$ cat config.mk
export PLATFORM = ihp-sg13g2
export DESIGN_NAME = io_intc_unit_flat
export DESIGN_NICKNAME = d
export VERILOG_FILES = /design/src/rtl/io_intc_if.sv /design/src/rtl/io_intc_unit.sv /design/src/flat_wrapper.sv
export SDC_FILE = /design/constraint.sdc
export NUM_CORES = 1
export LEC_CHECK = 0
export BUFFER_PORTS_ARGS = -buffer_cell sg13g2_buf_4
export CORE_AREA = 20 20 111 114
export DETAILED_ROUTE_END_ITERATION = 10
export DIE_AREA = 0 0 131 134
export HOLD_SLACK_MARGIN = 0.02
export PLACE_DENSITY = 0.77
export RECOVER_POWER = 50
export SLEW_MARGIN = 20
export SYNTH_ARGS = -nofsm -noshare
export SYNTH_HDL_FRONTEND = slang
export SYNTH_SLANG_ARGS = --single-unit
export TNS_END_PERCENT = 10
$ cat constraint.sdc
create_clock -name clk -period 1.7 [get_ports clk]
set_input_delay 0.34 -clock clk [delete_from_list [all_inputs] [get_ports clk]]
set_output_delay 0.34 -clock clk [all_outputs]
set_load 0.01 [all_outputs]
$ cat src/rtl/io_intc_if.sv
// I/O register bus and interrupt handshake shared by the core and io_intc_unit.
//
// Handshake semantics:
//   io_wr    : one-cycle write strobe. io_addr/io_wdata are taken at the same edge.
//   io_rdata : combinational function of io_addr. There is no read strobe.
//   int_req  : held high while the controller offers line int_id. int_id is stable while int_req=1.
//   int_ack  : sampled only while int_req=1. That edge accepts the request.
//   int_done : sampled only after an ack (in service). It ends the service period.
// The master modport is the core/control-unit side. The slave modport is the controller.
interface io_intc_if #(
  parameter int DATA_W = 8,
  parameter int N_IRQ  = 4
);
  localparam int ID_W = (N_IRQ > 1) ? $clog2(N_IRQ) : 1;

  logic [2:0]        io_addr;
  logic              io_wr;
  logic [DATA_W-1:0] io_wdata;
  logic [DATA_W-1:0] io_rdata;
  logic              int_en;
  logic              int_req;
  logic [ID_W-1:0]   int_id;
  logic              int_ack;
  logic              int_done;

  modport master (
    output io_addr, io_wr, io_wdata, int_en, int_ack, int_done,
    input  io_rdata, int_req, int_id
  );

  modport slave (
    input  io_addr, io_wr, io_wdata, int_en, int_ack, int_done,
    output io_rdata, int_req, int_id
  );
endinterface

$ cat src/rtl/io_intc_unit.sv
// io_intc_unit: register-mapped input/output ports plus a prioritised interrupt
// controller for the 8-bit CPU family.
// - Input ports are sampled once per cycle and read at addresses 0..N_IN-1.
// - Output ports are written at addresses 0..N_OUT-1.
// - The mask register is at MASK_ADDR. The pending register is at PEND_ADDR (write 1 to clear).
// - The priority is fixed. The lowest line index wins. There is no nesting while a line is in service.
// - state_dbg exposes the request FSM (0=IDLE, 1=REQ, 2=SERVICE).
// Optional build macro IO_INTC_LEVEL_EN: pending follows the synchronised level of irq_in
// instead of latching rising edges. In that mode W1C and ack-clear do nothing.
module io_intc_unit #(
  parameter int               DATA_W      = 8,
  parameter int               N_IN        = 2,
  parameter int               N_OUT       = 2,
  parameter int               N_IRQ       = 4,
  parameter int               SYNC_STAGES = 2,
  parameter logic [2:0]       MASK_ADDR   = 3'd6,
  parameter logic [2:0]       PEND_ADDR   = 3'd7,
  parameter logic [N_IRQ-1:0] MASK_RST    = {N_IRQ{1'b1}}
) (
  input  logic                    clk,
  input  logic                    rstn,
  input  logic [N_IN*DATA_W-1:0]  in_port,
  output logic [N_OUT*DATA_W-1:0] out_port,
  input  logic [N_IRQ-1:0]        irq_in,
  io_intc_if.slave                bus,
  output logic [1:0]              state_dbg
);

  localparam int ID_W = (N_IRQ > 1) ? $clog2(N_IRQ) : 1;

  typedef enum logic [1:0] {
    ST_IDLE    = 2'd0,
    ST_REQ     = 2'd1,
    ST_SERVICE = 2'd2
  } state_t;

  logic [N_IN*DATA_W-1:0]              in_q;
  logic [N_OUT*DATA_W-1:0]             out_q;
  logic [N_IRQ-1:0]                    mask_q;
  logic [SYNC_STAGES-1:0][N_IRQ-1:0]   sync_q;
  logic [N_IRQ-1:0]                    irq_sync;
  logic [N_IRQ-1:0]                    pend;
  logic [N_IRQ-1:0]                    elig;
  logic                                any_elig;
  logic                                cur_elig;
  logic [ID_W-1:0]                     pick;
  logic [DATA_W-1:0]                   rdata;
  state_t                              state_q, state_n;
  logic [ID_W-1:0]                     id_q, id_n;
  logic                                ack_go;

  // Input ports sampled into one register stage every cycle.
  always_ff @(posedge clk or negedge rstn) begin
    if (!rstn) begin
      in_q <= '0;
    end else begin
      in_q <= in_port;
    end
  end

  // Output port and mask register writes. Unmapped addresses are ignored.
  always_ff @(posedge clk or negedge rstn) begin
    if (!rstn) begin
      out_q  <= '0;
      mask_q <= MASK_RST;
    end else if (bus.io_wr) begin
      for (int j = 0; j < N_OUT; j++) begin
        if (bus.io_addr == 3'(j)) out_q[j*DATA_W +: DATA_W] <= bus.io_wdata;
      end
      if (bus.io_addr == MASK_ADDR) mask_q <= bus.io_wdata[N_IRQ-1:0];
    end
  end

  // Synchroniser chain for the asynchronous irq lines.
  always_ff @(posedge clk or negedge rstn) begin
    if (!rstn) begin
      sync_q <= '0;
    end else begin
      sync_q <= {sync_q[SYNC_STAGES-2:0], irq_in};
    end
  end

  assign irq_sync = sync_q[SYNC_STAGES-1];

`ifdef IO_INTC_LEVEL_EN
  // In level mode, pending is the synchronised line level itself.
  assign pend = irq_sync;
`else
  logic [N_IRQ-1:0] prev_q;
  logic [N_IRQ-1:0] pend_q;
  logic [N_IRQ-1:0] rise;
  logic [N_IRQ-1:0] w1c;
  logic [N_IRQ-1:0] ack_clr;

  assign rise = irq_sync & ~prev_q;
  assign w1c  = (bus.io_wr && (bus.io_addr == PEND_ADDR)) ? bus.io_wdata[N_IRQ-1:0] : '0;

  // Decode the one-hot clear of the line that is being acknowledged.
  always_comb begin
    ack_clr = '0;
    for (int i = 0; i < N_IRQ; i++) begin
      if (ack_go && (id_q == ID_W'(i))) ack_clr[i] = 1'b1;
    end
  end

  // Edge latch. A new rising edge beats a same-cycle W1C or ack-clear of that bit.
  always_ff @(posedge clk or negedge rstn) begin
    if (!rstn) begin
      prev_q <= '0;
      pend_q <= '0;
    end else begin
      prev_q <= irq_sync;
      pend_q <= (pend_q & ~(w1c | ack_clr)) | rise;
    end
  end

  assign pend = pend_q;
`endif

  assign elig     = pend & mask_q & {N_IRQ{bus.int_en}};
  assign any_elig = |elig;

  // Fixed priority: scanning downward leaves the lowest eligible index in pick.
  always_comb begin
    pick = '0;
    for (int i = N_IRQ - 1; i >= 0; i--) begin
      if (elig[i]) pick = ID_W'(i);
    end
  end

  // Check whether the line currently offered is still eligible.
  always_comb begin
    cur_elig = 1'b0;
    for (int i = 0; i < N_IRQ; i++) begin
      if (elig[i] && (id_q == ID_W'(i))) cur_elig = 1'b1;
    end
  end

  // FSM state and in-service id registers.
  always_ff @(posedge clk or negedge rstn) begin
    if (!rstn) begin
      state_q <= ST_IDLE;
      id_q    <= '0;
    end else begin
      state_q <= state_n;
      id_q    <= id_n;
    end
  end

  // Next-state logic. A stray ack or done in the wrong state falls through unused.
  always_comb begin
    state_n = state_q;
    id_n    = id_q;
    ack_go  = 1'b0;
    case (state_q)
      ST_IDLE: begin
        if (any_elig) begin
          state_n = ST_REQ;
          id_n    = pick;
        end
      end
      ST_REQ: begin
        if (!cur_elig) begin
          state_n = ST_IDLE;
        end else if (bus.int_ack) begin
          state_n = ST_SERVICE;
          ack_go  = 1'b1;
        end
      end
      ST_SERVICE: begin
        if (bus.int_done) state_n = ST_IDLE;
      end
      default: state_n = ST_IDLE;
    endcase
  end

  // Read mux. The input ports take the low addresses. Unmapped addresses read as zero.
  always_comb begin
    rdata = '0;
    if (bus.io_addr == MASK_ADDR) begin
      rdata[N_IRQ-1:0] = mask_q;
    end else if (bus.io_addr == PEND_ADDR) begin
      rdata[N_IRQ-1:0] = pend;
    end
    for (int i = 0; i < N_IN; i++) begin
      if (bus.io_addr == 3'(i)) rdata = in_q[i*DATA_W +: DATA_W];
    end
  end

  assign bus.io_rdata = rdata;
  assign bus.int_req  = (state_q == ST_REQ);
  assign bus.int_id   = id_q;
  assign out_port     = out_q;
  assign state_dbg    = state_q;

endmodule

$ cat src/flat_wrapper.sv
// flat-port wrapper written by rule: the top's interface ports become plain ports
module io_intc_unit_flat 
#(
  parameter int               DATA_W      = 8,
  parameter int               N_IN        = 2,
  parameter int               N_OUT       = 2,
  parameter int               N_IRQ       = 4,
  parameter int               SYNC_STAGES = 2,
  parameter logic [2:0]       MASK_ADDR   = 3'd6,
  parameter logic [2:0]       PEND_ADDR   = 3'd7,
  parameter logic [N_IRQ-1:0] MASK_RST    = {N_IRQ{1'b1}}
)
  (clk, rstn, in_port, out_port, irq_in, state_dbg, bus_io_addr, bus_io_wr, bus_io_wdata, bus_int_en, bus_int_ack, bus_int_done, bus_io_rdata, bus_int_req, bus_int_id);
  io_intc_if #(.DATA_W(DATA_W), .N_IRQ(N_IRQ)) bus_i ();
  input  logic clk;
  input  logic rstn;
  input  logic [N_IN*DATA_W-1:0] in_port;
  output logic [N_OUT*DATA_W-1:0] out_port;
  input  logic [N_IRQ-1:0] irq_in;
  output logic [1:0] state_dbg;
  input wire logic [$bits(bus_i.io_addr)-1:0] bus_io_addr;
  input wire logic [$bits(bus_i.io_wr)-1:0] bus_io_wr;
  input wire logic [$bits(bus_i.io_wdata)-1:0] bus_io_wdata;
  input wire logic [$bits(bus_i.int_en)-1:0] bus_int_en;
  input wire logic [$bits(bus_i.int_ack)-1:0] bus_int_ack;
  input wire logic [$bits(bus_i.int_done)-1:0] bus_int_done;
  output wire logic [$bits(bus_i.io_rdata)-1:0] bus_io_rdata;
  output wire logic [$bits(bus_i.int_req)-1:0] bus_int_req;
  output wire logic [$bits(bus_i.int_id)-1:0] bus_int_id;
  assign bus_i.io_addr = bus_io_addr;
  assign bus_i.io_wr = bus_io_wr;
  assign bus_i.io_wdata = bus_io_wdata;
  assign bus_i.int_en = bus_int_en;
  assign bus_i.int_ack = bus_int_ack;
  assign bus_i.int_done = bus_int_done;
  assign bus_io_rdata = bus_i.io_rdata;
  assign bus_int_req = bus_i.int_req;
  assign bus_int_id = bus_i.int_id;
  io_intc_unit #(.DATA_W(DATA_W), .N_IN(N_IN), .N_OUT(N_OUT), .N_IRQ(N_IRQ), .SYNC_STAGES(SYNC_STAGES), .MASK_ADDR(MASK_ADDR), .PEND_ADDR(PEND_ADDR), .MASK_RST(MASK_RST)) u_core (.clk(clk), .rstn(rstn), .in_port(in_port), .out_port(out_port), .irq_in(irq_in), .bus(bus_i), .state_dbg(state_dbg));
endmodule
==> Word level (Yosys, flattened, before mapping) <==
Index checks and enable logic that the tools add are counted.
{ "totals": {"romBits": 0, "register_bits": 56, "elab_cells": 72, "in_bits": 37, "latch_bits": 0, "mem_count": 0, "ram_bits": 0, "out_inout_bits": 29} }
{ "classes": {"n_mul": 0, "n_eq_ne": 11, "n_addsub": 0, "bitwise": 8, "reduce_logical": 18, "div": 0, "muxes": 25, "magnitude_cmp": 0, "n_shift": 0} }
{ "ops": {"columns": ["op", "count"], "rows": [
  ["$and 4x4->4", 4],
  ["$mux 2", 8],
  ["$mux 8", 2],
  ["$mux 4", 3],
  ["$mux 1", 11],
  ["$logic_and 1x1->1", 9],
  ["$not 4->4", 2],
  ["$or 4x4->4", 2],
  ["$reduce_and 2->1", 4],
  ["$eq 2x2->1 const B", 3],
  ["$eq 3x3->1 const B", 2],
  ["$pmux 2 s3", 1],
  ["$eq 2x1->1 const B", 2],
  ["$logic_not 2->1", 2],
  ["$reduce_or 4->1", 1],
  ["$eq 3x1->1 const B", 1],
  ["$logic_not 3->1", 1],
  ["$ne 3x3->1 const B", 1],
  ["$reduce_and 3->1", 1],
  ["$ne 2x1->1 const B", 1],
  ["$ne 2x2->1 const B", 1]
]} }

==> Longest topological paths before layout <==
Gate-level depths: netlist of the first run.
{ "depth": {"depth_word": 15, "depth_mapped": 5, "mapped_depth_nobuf": 4} }

==> Worst setup path after synthesis of the first run <==
OpenSTA, ideal clock, no wires.
{ "synth_path": {"path_kind": "input -> output", "startpoint": "in bus_io_addr[0]", "endpoint": "out bus_io_rdata[5]", "setup_slack_ps": 498, "n_path_buf": 2, "stages": 4, "t_arrival_ps": 862, "t_required_ps": 1360, "cell_sequence": "buf_2 buf_2 mux2_1 and2_1"} }
{ "synth_between": {"elab_chain_len": 3, "elab_cells_between_ends": 4, "cone_classes": "1 x eq/ne; 2 x mux; 1 x reduce/logical"} }
{ "synth_lines": {"columns": ["item", "line", "source"], "rows": [
  ["from (decl)", "flat_wrapper.sv:21", "input wire logic [$bits(bus_i.io_addr)-1:0] bus_io_addr;"],
  ["$logic_not 3->1", "io_intc_unit.sv:186", "if (bus.io_addr == 3'(i)) rdata = in_q[i*DATA_W +: DATA_W];"],
  ["$mux 8", "io_intc_unit.sv:186", null],
  ["$mux 8 *", "io_intc_unit.sv:186", null],
  ["to (decl)", "flat_wrapper.sv:27", "output wire logic [$bits(bus_i.io_rdata)-1:0] bus_io_rdata;"]
]} }
Every way passes the cells marked *; elsewhere a longest branch is shown, timed or not.

==> Final worst setup path of the first run <==
{ "layout_path": {"startpoint": "in bus_io_addr[0]", "endpoint": "out bus_io_rdata[2]"} }
{ "layout_between": {"elab_chain_len": 5, "elab_cells_between_ends": 8, "cone_classes": "3 x eq/ne; 4 x mux; 1 x reduce/logical"} }
{ "layout_lines": {"columns": ["item", "line", "source"], "rows": [
  ["$eq 3x3->1", "io_intc_unit.sv:182", "end else if (bus.io_addr == PEND_ADDR) begin"],
  ["$mux 4", "io_intc_unit.sv:182", null],
  ["$mux 4", "io_intc_unit.sv:180", "if (bus.io_addr == MASK_ADDR) begin"],
  ["$mux 8", "io_intc_unit.sv:186", null],
  ["$mux 8 *", "io_intc_unit.sv:186", null]
]} }
Marks and branches as above.

==> metrics, run 1 <==
outcome finished, final reports clean; Post-route DRC 0; Wirelength per Cell approximately 27 um; Max clock buf depth 2; die height between 100 and 150 um; Final Setup Violations 0; Clk pin slew, worst setup/hold paths about 0.05 ns; pwr dens 578 nW/um^2; post-CTS sizing 0; CP Launch Type input port; Total Nets Final 294; RSZ-0062 raised after global routing no; Rel. slew slack a little over four fifths; Max Freq 0.725 GHz; first-pass GRT wire length 10700 um; FP Rows 24; DP HPWL around 5600 um; worst min path class flop to flop; gr usage total around 5.8%; CTS Buf Count 9; largest net degree at the start of global routing 9; ant diodes 0; TNS Setup 0 ns; Final Power between 2000 and 3000 uW; vias per inst between 5 and 6; required time at the worst-slack endpoint 1.36 ns; largest fanout on the critical path 8; htree depth 3; most used cell, CP buf_4; Setup Crit Path Kind input port to output pin; Yosys warnings 1; die area approximately 18000 um^2; Cells after Synth ~170; Cell Chain, Critical Path buf_4, buf_1, mux2_1, nand2_1, o21ai_1, buf_4; CORE AREA between 8000 and 9000 um^2; total congestion overflow 0; worst-skew pair later-pin latency about 0.24 ns; Synth cell types 24; minimum clock period 1.38 ns; Max-cap violations 0; routed vias approximately 1500; Routed Wire Length around 7000 um; crit share post-route about four fifths; Place WS between 0.3 and 0.4 ns; max-fanout violation count 0; Metal2 wire length 3620 um; Leakage 0.234 uW; initial antenna violation count 0; commonest non-fill, non-tap cells in the layout 56 x dfrbpq_1, 53 x buf_4, 20 x dlygate4sd2_1; top cells by area, synth dfrbpq_1 69%, mux2_1 8.6%, o21ai_1 4.1%, a21oi_1 2.5%, nand2_1 2.2%; Pins Over Slew Limit 0; CTS tree built; register bit total from synthesis 56; Worst Setup End Kind output pin; slowest cell on the critical path buf_1; gpl congestion roughly 0.55; TritonRoute pass-1 iters 4; CTS Sinks 56; worst clock skew approximately 0.0085 ns; num ports 66; Seq/Total Area, Yosys around 69%; WL Metal3 around 3300 um; commonest non-fill, non-tap cell in the layout dfrbpq_1; TAP cells 0; Yosys top cell by area dfrbpq_1; # hold bufs at CTS 0; Syn Nets about 210; I/O Buffers between 60 and 70; post-synth top area share 68.8%; VDD IR max about 0.0053 V; critical path arrival roughly 1.0 ns; Die W between 100 and 150 um; routed wl Metal4 between 70 and 80 um; Root Buffer buf_4; share of cells above drive strength 1 a little under a quarter; setup bufs post-CTS 0; average size of a mapped cell between 20 and 25 um^2; Slew @ Worst Pin 0.390 ns; highest cell delay on the worst timing path ~0.21 ns; first-iteration detailed-routing DRC count between 90 and 100; ANT nets after route 0; P&R area growth vs syn 28.1%; fin worst setup slack ~0.32 ns; vias in the first global route roughly 1600; Mapped Area 3990 um^2; Fin. Hold Viols 0; initial core utilization 48.4%
## state kept, by name (all words and copies together) (netlist names)
signal,cells
u_core.bus.int_id,2
u_core.mask_q,4
u_core.state_dbg,2
u_core.in_q,16
u_core.prev_q,4
u_core.pend,4
u_core.irq_sync,4
u_core.out_port,16
u_core.sync_q,4
## final timing paths
check                                 start             endpoint  slack (ns)  depth (start not counted)
setup / recovery             bus_io_addr[0]      bus_io_rdata[2]        0.32                          6
hold / removal             u_core.sync_q[0]   u_core.irq_sync[0]        0.19                          0
setup reg to reg             u_core.pend[3]  u_core.state_dbg[0]        0.80                          4
hold reg to reg            u_core.sync_q[0]   u_core.irq_sync[0]        0.19                          0
max in group asynchronous              rstn   u_core.out_port[3]        0.76                          3
min in group asynchronous              rstn   u_core.out_port[4]        0.39                          1
## cell usage after synthesis
library cell and instances:
dfrbpq_1 56, mux2_1 19, o21ai_1 18, nand2_1 12
a21oi_1 11, nand2b_1 9, nor2_1 9, inv_1 8
and2_1 4, nor2b_1 4, buf_2 3, nand4_1 3
nor3_1 3, mux2_2 2, nor4_1 2, and3_1 1
buf_4 1, mux4_1 1, nand3_1 1, nand3b_1 1
nor2_2 1, nor2b_2 1, nor3_2 1, or2_1 1
## area by class of cell
| cell class | count | area, um^2 |
|---|---|---|
| clock buffer | 9 | 131 |
| multi-input combinational | 104 | 1160 |
| fill | 392 | 3120 |
| inverter | 8 | 43.5 |
| sequential | 56 | 2740 |
| timing repair buffer | 78 | 1030 |
## per-stage QoR
stage,util (%),instance area [um^2],hold slack [ns],cells
6_report,62.0,5110,0.189,255
5_1_grt,62.0,5110,0.197,255
4_1_cts,62.1,5110,0.184,255
3_5_place_dp,60.6,4980,0.184,246
3_3_place_gp,60.6,4980,0.184,246
2_1_floorplan,-,3990,0.184,172
## routing by layer
layer,track usage (%),share of wire (%),vias up
Metal2,14.3,52,632
Metal5,0,0,-
Metal3,9.43,47,14
Metal1,-,-,805
Metal4,0,1.0,0
## critical path: cells and delay by family
family / cells / cell delay [ns]
buffers and inverters: 3 / 0.38
multiplexers: 1 / 0.21
AO/OA/AOI/OAI: 1 / 0.06
AND/OR/NAND/NOR: 1 / 0.04
## cell families after synthesis
family,Yosys count,share of synthesized area [%]
AOI/OAI and AO/OA,29,6.60
and+or+nand+nor,53,11.8
muxes,22,10.6
buffers and inverters,12,2.14
DFF,56,68.8
## power by group
group	total [uW]	internal, uW	switching, uW
sequential	2040	1960	81.5
clock	451	195	255
combinational	464	284	180
total	2950	2430	517
Power figures use the tool's default switching activity.
==> run 2: changes to the inputs <==
--- a/config.mk
+++ b/config.mk
@@ -5,6 +5,7 @@
 export SDC_FILE = /design/constraint.sdc
 export NUM_CORES = 1
 export LEC_CHECK = 0
+export ABC_AREA = 1
 export BUFFER_PORTS_ARGS = -buffer_cell sg13g2_buf_4
 export CORE_AREA = 20 20 111 114
 export DETAILED_ROUTE_END_ITERATION = 10
==> constraint.sdc (replaced) <==
create_clock -name clk -period 1.4 [get_ports clk]
set_input_delay 0.28 -clock clk [delete_from_list [all_inputs] [get_ports clk]]
set_output_delay 0.28 -clock clk [all_outputs]
set_load 0.01 [all_outputs]
==> metrics, run 2 <==
CTS Buf Count 9 (unchanged); required time at the worst-slack endpoint 1.12 ns (-0.24 ns); vias per inst 5.44 (-4.4%); Setup Crit Path Kind input port to output pin; Yosys top cell by area dfrbpq_1; Hold Path Cell Cnt 0 (unchanged); ant diodes 0 (unchanged); Pint 2950 uW (+21%); Root Buffer buf_4; share of cells above drive strength 1 20.1% (-2.6 points); initial core utilization 48.9% (+0.51 points); Worst Setup End Kind output pin; htree depth 3 (unchanged); Pins Over Slew Limit 0 (unchanged); routed vias 1648 (+14%); num ports 66 (unchanged); Total Nets Final 342 (+16%); simple-gate share of the synthesized area 18.2% (+6.4 points); Final Setup Violations 0 (unchanged); outcome finished, final reports clean; commonest non-fill, non-tap cells in the layout 56 x dfrbpq_1, 53 x buf_4, 49 x nand2_1; # hold bufs at CTS 0 (unchanged); FP Rows 24 (unchanged); max-fanout violation count 0 (unchanged); worst path bufs/invs 3 (unchanged); Seq/Total Area, Yosys 68.1% (-0.71 points); ANT nets after route 0 (unchanged); initial antenna violation count 0 (unchanged); Clk pin slew, worst setup/hold paths 0.05 ns (about the same); critical path arrival 0.97 ns (-0.07 ns); commonest non-fill, non-tap cell in the layout dfrbpq_1; Max Freq about 0.8 GHz; Hold EP u_core.irq_sync[1]; VDD IR max 0.0117 V (+120%); Max clock buf depth 2 (unchanged); total congestion overflow 0 (unchanged); Leakage 0.227 uW (-3.3%); average size of a mapped cell 18.7 um^2 (-19%); Worst Min Path Start u_core.sync_q[1]; Sequential Power Share 67.8% (-1.2 points); Net Sw Frac 19.6% (+2.1 points); flop2flop setup slack 0.40 ns (-0.40 ns); post-synthesis compound-gate area fraction 8.78% (+2.2 points); worst min path class flop to flop; Yosys warnings 1 (unchanged); RR Endpoint u_core.state_dbg[1]; die height 134 um (unchanged); Synth top cells by count 56 x dfrbpq_1, 49 x nand2_1, 30 x inv_1; largest net degree at the start of global routing 9 (unchanged); Wirelength per Cell 23.4 um (-14%); slowest cell on the critical path nor3_1; Die W 131 um (unchanged); register area 2740 um^2 (unchanged); CTS tree built; gr usage total 5.91% (+0.15 points); filler cell count 398 (+1.5%); I/O Buffers 65 (unchanged); Synth cell types 18 (-25%); most used cell, CP buf_4; CP Launch Type input port; pwr dens 706 nW/um^2 (+22%); worst-skew pair later-pin latency 0.23 ns (about the same); die area 17600 um^2 (unchanged); Comb pwr share 17.3% (+1.6 points); RSZ-0062 raised after global routing no; register bit total from synthesis 56 (unchanged); Routed Wire Length 7080 um (+1.8%); CORE AREA 8230 um^2 (unchanged); Mapped Area 4030 um^2 (+1.0%); Rel. slew slack 88.9% (+4.4 points); setup bufs post-CTS 0 (unchanged); main combinational cell family by area after synthesis simple AND/OR/NAND/NOR gates; cells on worst reg2reg path 9 (+5); P&R area growth vs syn 28.8%; gpl congestion 0.537 (-2.0%); post-synth top area share 68.1% (-0.71 points); first-pass GRT wire length 11300 um (+5.4%); Hold WS 0.197 ns (+0.00740 ns); DP HPWL 5900 um (+5.4%); TAP cells 0 (unchanged); mux contribution to synthesized area 0% (-11 points); highest cell delay on the worst timing path 0.25 ns (+0.04 ns); Fin. Hold Viols 0 (unchanged); most common cell in the netlist dfrbpq_1; top cells by area, synth dfrbpq_1 68%, nand2_1 8.8%, o21ai_1 6.3%, inv_1 4.1%, nand3_1 2.3%; worst reg2reg path startpoint u_core.bus.int_id[1]; minimum clock period about 1.2 ns; Syn Nets 252 (+21%); main flop type after synthesis dfrbpq_1; Max-cap violations 0 (unchanged); CTS Sinks 56 (unchanged); first-iteration detailed-routing DRC count 86 (-5.5%); Multi-input gate area 1090 um^2 (-6.1%); Post-route DRC 0 (unchanged); TNS Setup 0 ns (unchanged); worst clock skew 0.00538 ns (-0.00314 ns); clock share of power 14.9% (-0.4 points); Cell Chain, Critical Path buf_4, inv_1, nor3_1, a22oi_1, nand3_1, buf_4; P_sw 717 uW (+39%); post-CTS sizing 0 (unchanged); largest fanout on the critical path 5 (-3); TritonRoute pass-1 iters 4 (unchanged); vias in the first global route 1728 (+6.9%); Cells after Synth 215 (+25%); post-synthesis xor/xnor area fraction 0% (unchanged); crit-path leading delay family simple AND/OR/NAND/NOR gates; Slew @ Worst Pin 0.279 ns (-0.111 ns); crit share post-route between 80 and 90%
run 2: changes by cell type after synthesis, moves of 5 or more:
cell     delta
nand2_1    +37
inv_1      +22
mux2_1     -19
o21ai_1    +10
nand3_1     +9
a21oi_1     -6
a22oi_1     +5
run 2: through the flow:
stage | util (%) | std cells | total power, uW | setup slack (ns) | instance area, um^2
after floorplan | - | 215 | 2780 | 0.385 | 4030
after global placement | 61.6 | 294 | 3140 | 0.181 | 5070
after detailed placement | 61.6 | 294 | 3160 | 0.157 | 5070
after CTS | 63.2 | 303 | 3700 | 0.156 | 5200
after global routing | 63.0 | 303 | 3820 | 0.0879 | 5190
final | 63.0 | 303 | 3660 | 0.152 | 5190
run 2: worst max-delay path by stage:
stage	from	to	slack [ns]	depth (start not counted)
detailed placement	bus_io_addr[1]	bus_io_rdata[0]	0.16	6
floorplan	bus_io_addr[1]	bus_io_rdata[0]	0.38	4
finish	bus_io_addr[1]	bus_io_rdata[0]	0.15	6
CTS	bus_io_addr[1]	bus_io_rdata[0]	0.16	6
global placement	bus_io_addr[1]	bus_io_rdata[0]	0.18	6
global route	bus_io_addr[0]	bus_io_rdata[5]	0.09	7
run 2: routing by layer:
| layer | share of wire (%) | global-route usage [%] | vias up | wire (um) |
|---|---|---|---|---|
| Metal1 | - | - | 916 | - |
| Metal2 | 59 | 16.6 | 706 | 4160 |
| Metal3 | 40 | 8.21 | 26 | 2820 |
| Metal4 | 1.5 | 0 | 0 | 103 |
| Metal5 | 0 | 0 | - | 0 |
run 2: area by class of cell:
class	instances	share of cell area (%)
timing repair buffer	81	20.3
multi-input combinational	126	21.0
inverter	31	3.36
sequential	56	52.9
clock buffer	9	2.52
run 2: kinds of logic (layout without fill, tap and decap cells):
logic type             Yosys count  count (layout)
AND/OR/NAND/NOR                 88              88
AO/OA/AOI/OAI                   38              38
flip-flops                      56              56
buffers and inverters           33             121
run 2: power by group through the flow:
stage	clock network, uW	registers, uW	logic, uW
floorplan	0	2510	271
global placement	0	2510	633
detailed placement	0	2510	651
CTS	566	2480	652
global route	612	2500	707
finish	545	2480	635
run 2: worst register-to-register path: stages (launching register included):
cell,delay [ns]
dfrbpq_1,0.21
inv_1,0.07
nor2_1,0.11
nor2b_1,0.12
nor2_1,0.06
nand2_2,0.07
nand3_1,0.10
nand2_1,0.05
nand2_1,0.05
nand2_1,0.03
==> run 3: changes to the inputs <==
--- a/config.mk
+++ b/config.mk
@@ -10,6 +10,7 @@
 export CORE_AREA = 20 20 111 114
 export DETAILED_ROUTE_END_ITERATION = 10
 export DIE_AREA = 0 0 131 134
+export GPL_TIMING_DRIVEN = 0
 export HOLD_SLACK_MARGIN = 0.02
 export PLACE_DENSITY = 0.77
 export RECOVER_POWER = 50
==> metrics, run 3 (synthesized netlist as in run 2, its figures left out) <==
htree depth 3 (unchanged); TAP cells 0 (unchanged); flop2flop setup slack 0.40 ns (about the same); first-pass GRT wire length 11800 um (+3.8%); Root Buffer buf_4; CTS tree built; worst clock skew 0.00585 ns (+0.000471 ns); fin worst setup slack 0.162 ns (+0.0103 ns); gr usage total 6.19% (+0.28 points); Fin. Hold Viols 0 (unchanged); share of cells above drive strength 1 18.6% (-1.5 points); ant diodes 0 (unchanged); WL Metal3 3000 um (+6.2%); worst-skew pair later-pin latency 0.23 ns (about the same); slowest cell on the critical path buf_1; CTS Sinks 56 (unchanged); Cell Chain, Critical Path buf_4, inv_4, nor3_2, buf_1, a22oi_1, nand3_1, buf_4; largest net degree at the start of global routing 9 (unchanged); TritonRoute pass-1 iters 4 (unchanged); Rel. slew slack 89.3% (+0.43 points); Wirelength per Cell 24.5 um (+4.6%); Setup Crit Path Kind input port to output pin; first-iteration detailed-routing DRC count 108 (+26%); Total Nets Final 340 (-0.58%); Final Setup Violations 0 (unchanged); Metal2 wire length 4210 um (+1.3%); Leakage 0.225 uW (-0.49%); routed wl Metal4 149 um (+45%); commonest non-fill, non-tap cell in the layout dfrbpq_1; Worst Min Path Start u_core.sync_q[0]; minimum clock period 1.24 ns (-0.0103 ns); largest fanout on the critical path 8 (+3); Final Power 3650 uW (-0.46%); VDD IR max 0.00971 V (-17%); FP Rows 24 (unchanged); TNS Setup 0 ns (unchanged); Critical Path Start bus_io_addr[0]; highest cell delay on the worst timing path 0.20 ns (-0.05 ns); crit share post-route 88.4% (-0.73 points); routed vias 1640 (-0.49%); total congestion overflow 0 (unchanged); Post-route DRC 0 (unchanged); required time at the worst-slack endpoint 1.12 ns (about the same); die area 17600 um^2 (unchanged); Die W 131 um (unchanged); worst reg2reg path startpoint u_core.bus.int_id[1]; gpl congestion 0.544 (+1.2%); crit-path leading delay family buffers and inverters; num ports 66 (unchanged); Max clock buf depth 2 (unchanged); commonest non-fill, non-tap cells in the layout 56 x dfrbpq_1, 51 x nand2_1, 48 x buf_4; max-fanout violation count 0 (unchanged); outcome finished, final reports clean; DP HPWL 6060 um (+2.7%); Slew @ Worst Pin 0.268 ns (-0.0109 ns); CP Launch Type input port; Clk pin slew, worst setup/hold paths 0.04 ns (about the same); critical path arrival 0.96 ns (about the same); Max Freq 0.808 GHz (+0.83%); initial antenna violation count 0 (unchanged); Max-cap violations 0 (unchanged); most used cell, CP buf_4; initial core utilization 48.9% (unchanged); Place WS 0.0605 ns (-0.0961 ns); die height 134 um (unchanged); worst min path class flop to flop; CTS Buf Count 9 (unchanged); CORE AREA 8230 um^2 (unchanged); vias in the first global route 1742 (+0.81%); vias per inst 5.45 (+0.18%); Pins Over Slew Limit 0 (unchanged); Worst Setup End Kind output pin; pwr dens 706 nW/um^2 (about the same); I/O Buffers 65 (unchanged); worst path bufs/invs 4 (+1); P&R area growth vs syn 28.3%; RSZ-0062 raised after global routing no; Routed Wire Length 7360 um (+3.9%); ANT nets after route 0 (unchanged)
==> run 3: cell types whose count changed in the layout (fill, tap and decap cells not counted), sizes merged <==
cell,before,now
dlygate4sd2,20,24
buf,70,64
==> run 3: final timing paths <==
kind                                       endpoint  cells after the start
worst max-delay path                bus_io_rdata[3]                      7
worst min-delay path             u_core.irq_sync[0]                      0
worst max register to register  u_core.state_dbg[1]                      9
worst min register to register   u_core.irq_sync[0]                      0
max in group asynchronous          u_core.sync_q[0]                      4
min in group asynchronous        u_core.out_port[5]                      2
==> run 3: cell type report <==
type | instances | area [um^2]
inverter | 31 | 174
multi-input combinational | 126 | 1090
timing repair buffer | 77 | 1010
buffer | 2 | 23.6
clock buffer | 9 | 131
fill | 416 | 3060
sequential | 56 | 2740
==> run 3: timing repair <==
action                                  4_1_cts  5_1_grt
resized for setup                             0        1
setup buffers                                 0        0
endpoints found under the setup margin        0        1
hold buffers                                  0        0
==> run 3: power breakdown <==
part	switching, uW	internal [uW]
sequential	85.2	2390
clock	300	237
combinational	326	303
total	711	2930
==> run 3: stage by stage <==
stage / instance area [um^2] / hold slack [ns] / std cells / utilization, %
6_report: 5170 / 0.196 / 301 / 62.8
5_1_grt: 5170 / 0.194 / 301 / 62.8
4_1_cts: 5190 / 0.122 / 301 / 63.1
3_5_place_dp: 5060 / 0.185 / 292 / 61.5
3_3_place_gp: 4970 / 0.184 / 280 / 60.4
2_1_floorplan: 4030 / 0.184 / 215 / -
==> run 3: per-layer routing <==
metal	vias up	part of all wire [%]	track usage (%)
Metal5	-	0	0
Metal4	0	2.0	0.0275
Metal3	28	41	8.77
Metal2	701	57	17.2
Metal1	911	-	-
